**src/rtl/demux1x2_8bits.sv**
```systemverilog
// demux1x2_8bits: splits one valid-qualified byte stream round-robin onto two
// registered output lanes. The first byte after reset goes to lane 0.
// Optional build macro DEMUX_PAIR_ALIGN_EN: the lane-0 byte is held back and
// then released together with its lane-1 partner, so both lanes pulse valid
// on the same cycle.
module demux1x2_8bits #(
  parameter int WIDTH = 8
) (
  input  logic             clk,
  input  logic             reset_L,
  input  logic [WIDTH-1:0] data_in,
  input  logic             valid_in,
  output logic [WIDTH-1:0] out0,
  output logic             valid_out0,
  output logic [WIDTH-1:0] out1,
  output logic             valid_out1,
  output logic             pending
);

  typedef enum logic {
    LANE0 = 1'b0,
    LANE1 = 1'b1
  } sel_t;

  sel_t sel_reg, sel_next;

  logic [WIDTH-1:0] out0_next, out1_next;
  logic             valid_out0_next, valid_out1_next;
  logic             pending_next;

  // Lane selector register; reset always restarts the stream on lane 0.
  always_ff @(posedge clk or negedge reset_L) begin
    if (!reset_L) begin
      sel_reg <= LANE0;
    end else begin
      sel_reg <= sel_next;
    end
  end

  // Selector toggles only on accepted bytes, so idle gaps never resync it.
  always_comb begin
    sel_next = sel_reg;
    if (valid_in) begin
      sel_next = (sel_reg == LANE0) ? LANE1 : LANE0;
    end
  end

`ifdef DEMUX_PAIR_ALIGN_EN
  logic [WIDTH-1:0] hold_reg, hold_next;

  // Lane-0 bytes wait in the hold register; the lane-1 byte releases the pair.
  always_comb begin
    out0_next       = out0;
    out1_next       = out1;
    valid_out0_next = 1'b0;
    valid_out1_next = 1'b0;
    pending_next    = pending;
    hold_next       = hold_reg;
    if (valid_in) begin
      if (sel_reg == LANE0) begin
        hold_next    = data_in;
        pending_next = 1'b1;
      end else begin
        out0_next       = hold_reg;
        out1_next       = data_in;
        valid_out0_next = 1'b1;
        valid_out1_next = 1'b1;
        pending_next    = 1'b0;
      end
    end
  end

  // Hold register; a reset mid-pair simply discards the held byte.
  always_ff @(posedge clk or negedge reset_L) begin
    if (!reset_L) begin
      hold_reg <= '0;
    end else begin
      hold_reg <= hold_next;
    end
  end
`else
  // Each accepted byte goes straight to the lane picked by the selector.
  always_comb begin
    out0_next       = out0;
    out1_next       = out1;
    valid_out0_next = 1'b0;
    valid_out1_next = 1'b0;
    pending_next    = 1'b0;
    if (valid_in) begin
      if (sel_reg == LANE0) begin
        out0_next       = data_in;
        valid_out0_next = 1'b1;
      end else begin
        out1_next       = data_in;
        valid_out1_next = 1'b1;
      end
    end
  end
`endif

  // Output registers; lane data holds its last value, only valids drop.
  always_ff @(posedge clk or negedge reset_L) begin
    if (!reset_L) begin
      out0       <= '0;
      out1       <= '0;
      valid_out0 <= 1'b0;
      valid_out1 <= 1'b0;
      pending    <= 1'b0;
    end else begin
      out0       <= out0_next;
      out1       <= out1_next;
      valid_out0 <= valid_out0_next;
      valid_out1 <= valid_out1_next;
      pending    <= pending_next;
    end
  end

endmodule

```
**config.mk**
```make
export PLATFORM = asap7
export DESIGN_NAME = demux1x2_8bits
export DESIGN_NICKNAME = d
export VERILOG_FILES = /design/src/rtl/demux1x2_8bits.sv
export SDC_FILE = /design/constraint.sdc
export NUM_CORES = 1
export LEC_CHECK = 0
export ABC_AREA = 0
export BUFFER_PORTS_ARGS = -buffer_cell BUFx2_ASAP7_75t_R
export CORE_ASPECT_RATIO = 0.9
export CORE_MARGIN = 2
export CORE_UTILIZATION = 50
export CORNER = BC
export DETAILED_ROUTE_END_ITERATION = 6
export GPL_ROUTABILITY_DRIVEN = 0
export MAX_ROUTING_LAYER = M5
export PLACE_DENSITY = 0.79
export SLEW_MARGIN = 20
export SYNTH_ARGS = -nofsm -noshare
export SYNTH_HDL_FRONTEND = slang
export SYNTH_SLANG_ARGS = --single-unit
export TNS_END_PERCENT = 100
```
**constraint.sdc**
```tcl
# times in ps, capacitances in fF
create_clock -name clk -period 158 [get_ports clk]
set_input_delay 7.9 -clock clk [delete_from_list [all_inputs] [get_ports clk]]
set_output_delay 7.9 -clock clk [all_outputs]
set_load 3 [all_outputs]
```
======== Yosys cells after proc, flatten, opt, wreduce, memory -nomap -nowiden ========
Cells that the tools add are included.
word-level totals
  logic and storage cells ................. 12
  register bits ........................... 19
  input bits .............................. 11
  output and inout port bits .............. 19
cells by class
  bitwise operators ....................... 1
  reduce and logical (&&, ||, !) cells .... 2
  mux-type cells .......................... 4
operators by type and width
  kind               number
  $mux W1            4
  $reduce_and A2 Y1  2
  $not A1 Y1         1

======== Depth between registers and ports, before layout ========
Gate-level depths: netlist (run 1).
  depth in word-level cells ............... 2
  mapped depth ............................ 4
  gate-level depth less buffers ........... 3

======== Least setup slack after synthesis (run 1) ========
Ideal clock, no wire load.
  path type ............................... register to register
  from .................................... reg sel_reg
  to ...................................... reg out0[1]
  cell stages (with the launch flop) ...... 5
  period minus slack after synthesis ...... 122.0 ps
  setup slack ............................. 36.0 ps
  path buffers ............................ 1
  required time ........................... 143.3 ps
  arrival time ............................ 107.4 ps
  library setup time ...................... 14.7 ps
  cell sequence ........................... DFFASRHQNx1 -> BUFx6f -> NAND2x2 -> OR2x2 -> OA21x2
between the ends
  word-level cells in the longest chain between the ends .. 2
RTL lines
  what                         RTL line  source
  start, declared              25        sel_t sel_reg, sel_next;
  start signal, assigned       36        sel_reg <= sel_next;
  $not A1 Y1 (no line)         n/a
  $reduce_and A2 Y1 (no line)  n/a
  end signal, assigned         110       out0 <= out0_next;
  end, declared                13        output logic [WIDTH-1:0] out0,
No other way between the ends.
A chain may end at the register's enable or synchronous reset.

======== Final worst setup path (run 1) ========
  from .................................... reg sel_reg
  to ...................................... reg out0[2]
The elaborated chain is that of the path after synthesis.

==> results.json, run 1 <==
{
  "clk-insertion-delay-late_ps": 33,
  "grt_pass1_vias": 870,
  "syn-cell-area_um2": 12.1,
  "hp-class": "input pin to flip-flop",
  "status": "complete, no violations",
  "reg2reg_setup_slack_ps": 23,
  "grt_max_degree": 20,
  "final_common_cell": "BUFx2",
  "via_per_inst": 5.08,
  "rr_startpoint": "sel_reg",
  "rr_worst_depth": 3,
  "crit_path_end": "out0[2]",
  "layout_setup_ws_ps": 23.1,
  "drt-initial-drc-count": 11,
  "wirelength_um": 252,
  "synth_top_area_share_pct": 59.7,
  "reg2reg_to": "out0[2]",
  "place_area_um2": 15.4,
  "setup_violations": 0,
  "clkPwrFrac_pct": 10.6,
  "tritoncts": "built",
  "synthDistinctLibCells": 14,
  "overflow": 0,
  "start_util_pct": 55.1,
  "htreeDepth": 1,
  "final_hold_viol_count": 0,
  "diodes": 0,
  "drt-pass1-iter-count": 2,
  "port_buffers": 28,
  "slew_viol_final": 0,
  "dr_total_vias": 868,
  "ir_drop_mv": 15.4,
  "area_growth_pct": 36.7,
  "fin_area_um2": 16.5,
  "ys_ff_latch": 19,
  "relSlewSlack_pct": 81.4,
  "crit_fanout": 9,
  "sw_frac_of_total_pct": 38.3,
  "pwr-share-comb_pct": 49.4,
  "rows": 16,
  "largest_registers": "out0 (8), out1 (8)",
  "cp_data_required_time_ps": 181,
  "remaining_drc_errors": 0,
  "place_inst": 156,
  "crit_path_start": "sel_reg",
  "max-cap-violations": 0,
  "cts_setup_buffers": 0,
  "synth_largest_area_cell": "DFFASRHQNx1",
  "fp.dieArea_um2": 79.5,
  "yosysWarnings": 1,
  "clk_path_buf_depth": 2,
  "leakagePower_nw": 6.96,
  "cts_hold_buf": 10,
  "die_w_um": 9.18,
  "synthTopCellsByArea": "DFFASRHQNx1 60%, AND3x1 10%, AO21x1 9.4%, INVx1 6.9%, BUFx6f 3.6%",
  "ant_nets": 0,
  "finClkSkew_ps": 2.17,
  "place_ws_ps": 25.6,
  "ys_seq_area_share_pct": 59.7,
  "stdcell_count": 171,
  "p_per_area_nw_per_um2": 50400,
  "fmax_mhz": 7410,
  "seqPwrFrac_pct": 40.0,
  "synth_cells": 81,
  "setup_tns_ps": 0,
  "worstSetupStartpointType": "flip-flop",
  "dp_hpwl_um": 194,
  "critPathCaptureType": "flip-flop",
  "final_cell_mix": "43 x BUFx2, 19 x INVx1, 19 x DFFASRHQNx1, 19 x TIEHIx1, 14 x AND3x1",
  "clkSinkCount": 19,
  "grt_usage_pct": 5.40,
  "period_minus_slack_ps": 135,
  "cts_buffers": 3,
  "post_drt_wl_per_cell_um": 1.47,
  "fillers": 111,
  "final_nets": 151,
  "coreArea_um2": 21.9,
  "drive_gt1_share_pct": 38.8,
  "worstMarginPinSlew_ps": 59.4,
  "p_sw_uw": 318,
  "clockRootBuffer": "BUFx2",
  "timing.final.crit_share_pct": 85.4,
  "die_y_um": 8.66,
  "multi_input_area_um2": 3.30,
  "rsz0062_at_grt": "no",
  "clkTransAtPathRegs_ps": 23,
  "power.internal_uw": 513,
  "pin_count": 30,
  "regArea_um2": 7.20,
  "avgSynthCellArea_um2": 0.149,
  "cp_data_arrival_time_ps": 158,
  "path_class": "flip-flop to flip-flop",
  "cts_resized": 0,
  "grt_pass1_wl_um": 414
}
## through the flow
stage                     hold slack (ps)  power (mW)  utilization (%)
after floorplan                     -9.00       0.628                -
after detailed placement             16.6       0.746             70.3
after global placement               16.1       0.741             70.3
after CTS                            1.91       0.836             74.9
after global routing                 6.71       0.861             75.3
final                                7.13       0.831             75.3
## cell type report
cell class / instances / share of cell area [%]
Sequential cell: 19 / 43.6
Clock buffer: 4 / 1.77
Multi-Input combinational cell: 35 / 20.0
Tie cell: 20 / 5.30
Timing Repair Buffer: 40 / 17.8
Tap cell: 32 / 5.65
Inverter: 21 / 5.92
## power by group through the flow
stage	Combinational, mW	Sequential (mW)	Clock [mW]
2_1_floorplan	0.300	0.328	0
3_5_place_dp	0.407	0.339	0
4_1_cts	0.415	0.333	0.0882
6_report	0.411	0.332	0.0883
5_1_grt	0.430	0.336	0.0947
3_3_place_gp	0.404	0.338	0
## synth_stat cells, drive strengths merged
cell,n
INV,21
DFFASRHQN,19
AND3,14
AO21,14
BUF,4
NAND2,2
OA21,2
OR2,2
TIEHI,1
TIELO,1
XNOR2,1
## how the worst min path moves through the flow
| stage | start | endpoint | slack (ps) | cells past startpoint |
|---|---|---|---|---|
| 4_1_cts | reset_L | out0[6] | 2 | 3 |
| 2_1_floorplan | reset_L | out0[0] | -9 | 0 |
| 5_1_grt | valid_in | sel_reg | 7 | 2 |
| 6_report | valid_in | sel_reg | 7 | 2 |
| 3_3_place_gp | reset_L | out0[7] | 16 | 1 |
| 3_5_place_dp | reset_L | out0[7] | 17 | 1 |
## routing by layer
layer  GRT usage (%)  wire, um
M2              7.68        93
M3              8.14       118
M4              2.95        31
M5              1.59         8
M6                 -         0
M7                 -         0
## worst max-delay path, cell delays in order, from the launching register on
cell and delay [ps]:
DFFASRHQNx1 61, NAND2x2 28, OR2x2 20, OA21x2 16
## logic make-up (layout without fill, tap and decap cells)
logic type,Yosys count,in the layout,synth area share [%]
xor gates and xnor gates,1,1,1.33
buffers and inverters,25,65,12.3
other,2,20,0.725
and+or+nand+nor,18,18,14.0
AOI/OAI and AO/OA,16,16,12.0
DFF,19,19,59.7
Note: power is estimated with default switching activity, not from simulation.
==> inputs of run 2 (changes only) <==
Clock period 158 ps to 150 ps, I/O delays scaled along.
==> results.json, run 2 (synthesis gave the netlist of run 1 again) <==
{
  "status": "complete, no violations",
  "htreeDepth": 1,
  "worstMarginPinSlew_ps": 59.3,
  "rows": 16,
  "path_class": "flip-flop to flip-flop",
  "post_drt_wl_per_cell_um": 1.47,
  "hold_ws_ps": 6.98,
  "ant_nets": 0,
  "cts_resized": 0,
  "grt_usage_pct": 5.19,
  "rsz0062_at_grt": "no",
  "clkTransAtPathRegs_ps": 23,
  "cp_data_arrival_time_ps": 152,
  "finClkSkew_ps": 1.86,
  "leakagePower_nw": 7.06,
  "multi_input_area_um2": 3.30,
  "cp_data_required_time_ps": 172,
  "final_hold_viol_count": 0,
  "tritoncts": "built",
  "setup_tns_ps": 0,
  "fillers": 131,
  "slew_viol_final": 0,
  "start_util_pct": 55.1,
  "pin_count": 30,
  "crit_fanout": 5,
  "critPathCaptureType": "flip-flop",
  "drt-initial-drc-count": 32,
  "max-cap-violations": 0,
  "die_y_um": 8.66,
  "regArea_um2": 7.20,
  "clkSinkCount": 19,
  "period_minus_slack_ps": 130,
  "largest_registers": "out0 (8), out1 (8)",
  "port_buffers": 28,
  "clk_path_buf_depth": 2,
  "fp.dieArea_um2": 79.5,
  "cts_buffers": 3,
  "coreArea_um2": 21.9,
  "die_w_um": 9.18,
  "grt_max_degree": 20,
  "remaining_drc_errors": 0,
  "place_area_um2": 15.5,
  "fin_total_pwr_uw": 877,
  "fmax_mhz": 7680,
  "relSlewSlack_pct": 81.5,
  "ir_drop_mv": 17.9,
  "fin_area_um2": 16.6,
  "p_per_area_nw_per_um2": 52900,
  "wirelength_um": 253,
  "dr_total_vias": 870,
  "overflow": 0,
  "hp-class": "input pin to flip-flop",
  "area_growth_pct": 37.4,
  "grt_pass1_wl_um": 402,
  "dp_hpwl_um": 195,
  "via_per_inst": 5.06,
  "clk-insertion-delay-late_ps": 33,
  "setup_violations": 0,
  "final_cell_mix": "43 x BUFx2, 19 x INVx1, 19 x DFFASRHQNx1, 19 x TIEHIx1, 14 x AND3x1",
  "diodes": 0,
  "drt-pass1-iter-count": 4,
  "drive_gt1_share_pct": 39.3,
  "cts_setup_buffers": 0,
  "clockRootBuffer": "BUFx2",
  "timing.final.crit_share_pct": 86.8,
  "grt_pass1_vias": 855,
  "worstSetupStartpointType": "flip-flop",
  "final_common_cell": "BUFx2",
  "fin_util_pct": 75.7,
  "final_nets": 152
}
[run 2: through the flow]
step                      cells  worst slack (ps)
after floorplan              99              28.0
final                       172              19.7
after detailed placement    157              22.3
after global placement      157              24.7
after CTS                   171              19.7
after global routing        172              16.1
[run 2: per-layer routing]
layer | global-route usage (%) | wire, um | share of wire [%]
M3 | 7.31 | 114 | 45
M5 | 1.84 | 12 | 4.7
M2 | 7.40 | 89 | 35
M6 | - | 0 | 0
M7 | - | 0 | 0
M4 | 3.20 | 37 | 15
[run 2: worst max-delay path: stages, from the launching register on]
cell	delay, ps
DFFASRHQNx1	60
NAND2x2	23
BUFx3	20
AO21x1	15
[run 2: where the power goes]
part	leakage [nW]	switching (mW)	internal, mW
sequential	2.19	0.0354	0.315
clock	0.174	0.0579	0.0357
combinational	4.69	0.240	0.193
total	7.06	0.333	0.544
[run 2: path summary, 6_finish.rpt]
| path | from | end | slack (ps) | cells past startpoint |
|---|---|---|---|---|
| max | sel_reg | out0[6] | 20 | 3 |
| min | valid_in | sel_reg | 7 | 2 |
| max reg2reg | sel_reg | out0[6] | 20 | 3 |
| min reg2reg | out1[0] | out1[0] | 48 | 2 |
| max in group asynchronous | reset_L | out1[4] | 123 | 4 |
| min in group asynchronous | reset_L | out0[7] | 12 | 4 |
[run 2: timing repair]
| item | in CTS | in global routing |
|---|---|---|
| setup endpoints to repair | 0 | 0 |
| endpoints found under the hold margin | 35 | 1 |
| hold buffers | 10 | 1 |
[run 2: area by class of cell]
cell class,instances,area share [%]
Timing Repair Buffer,41,18.2
Tap cell,32,5.62
Clock buffer,4,1.76
Inverter,21,5.89
Sequential cell,19,43.4
Tie cell,20,5.27
Multi-Input combinational cell,35,19.9
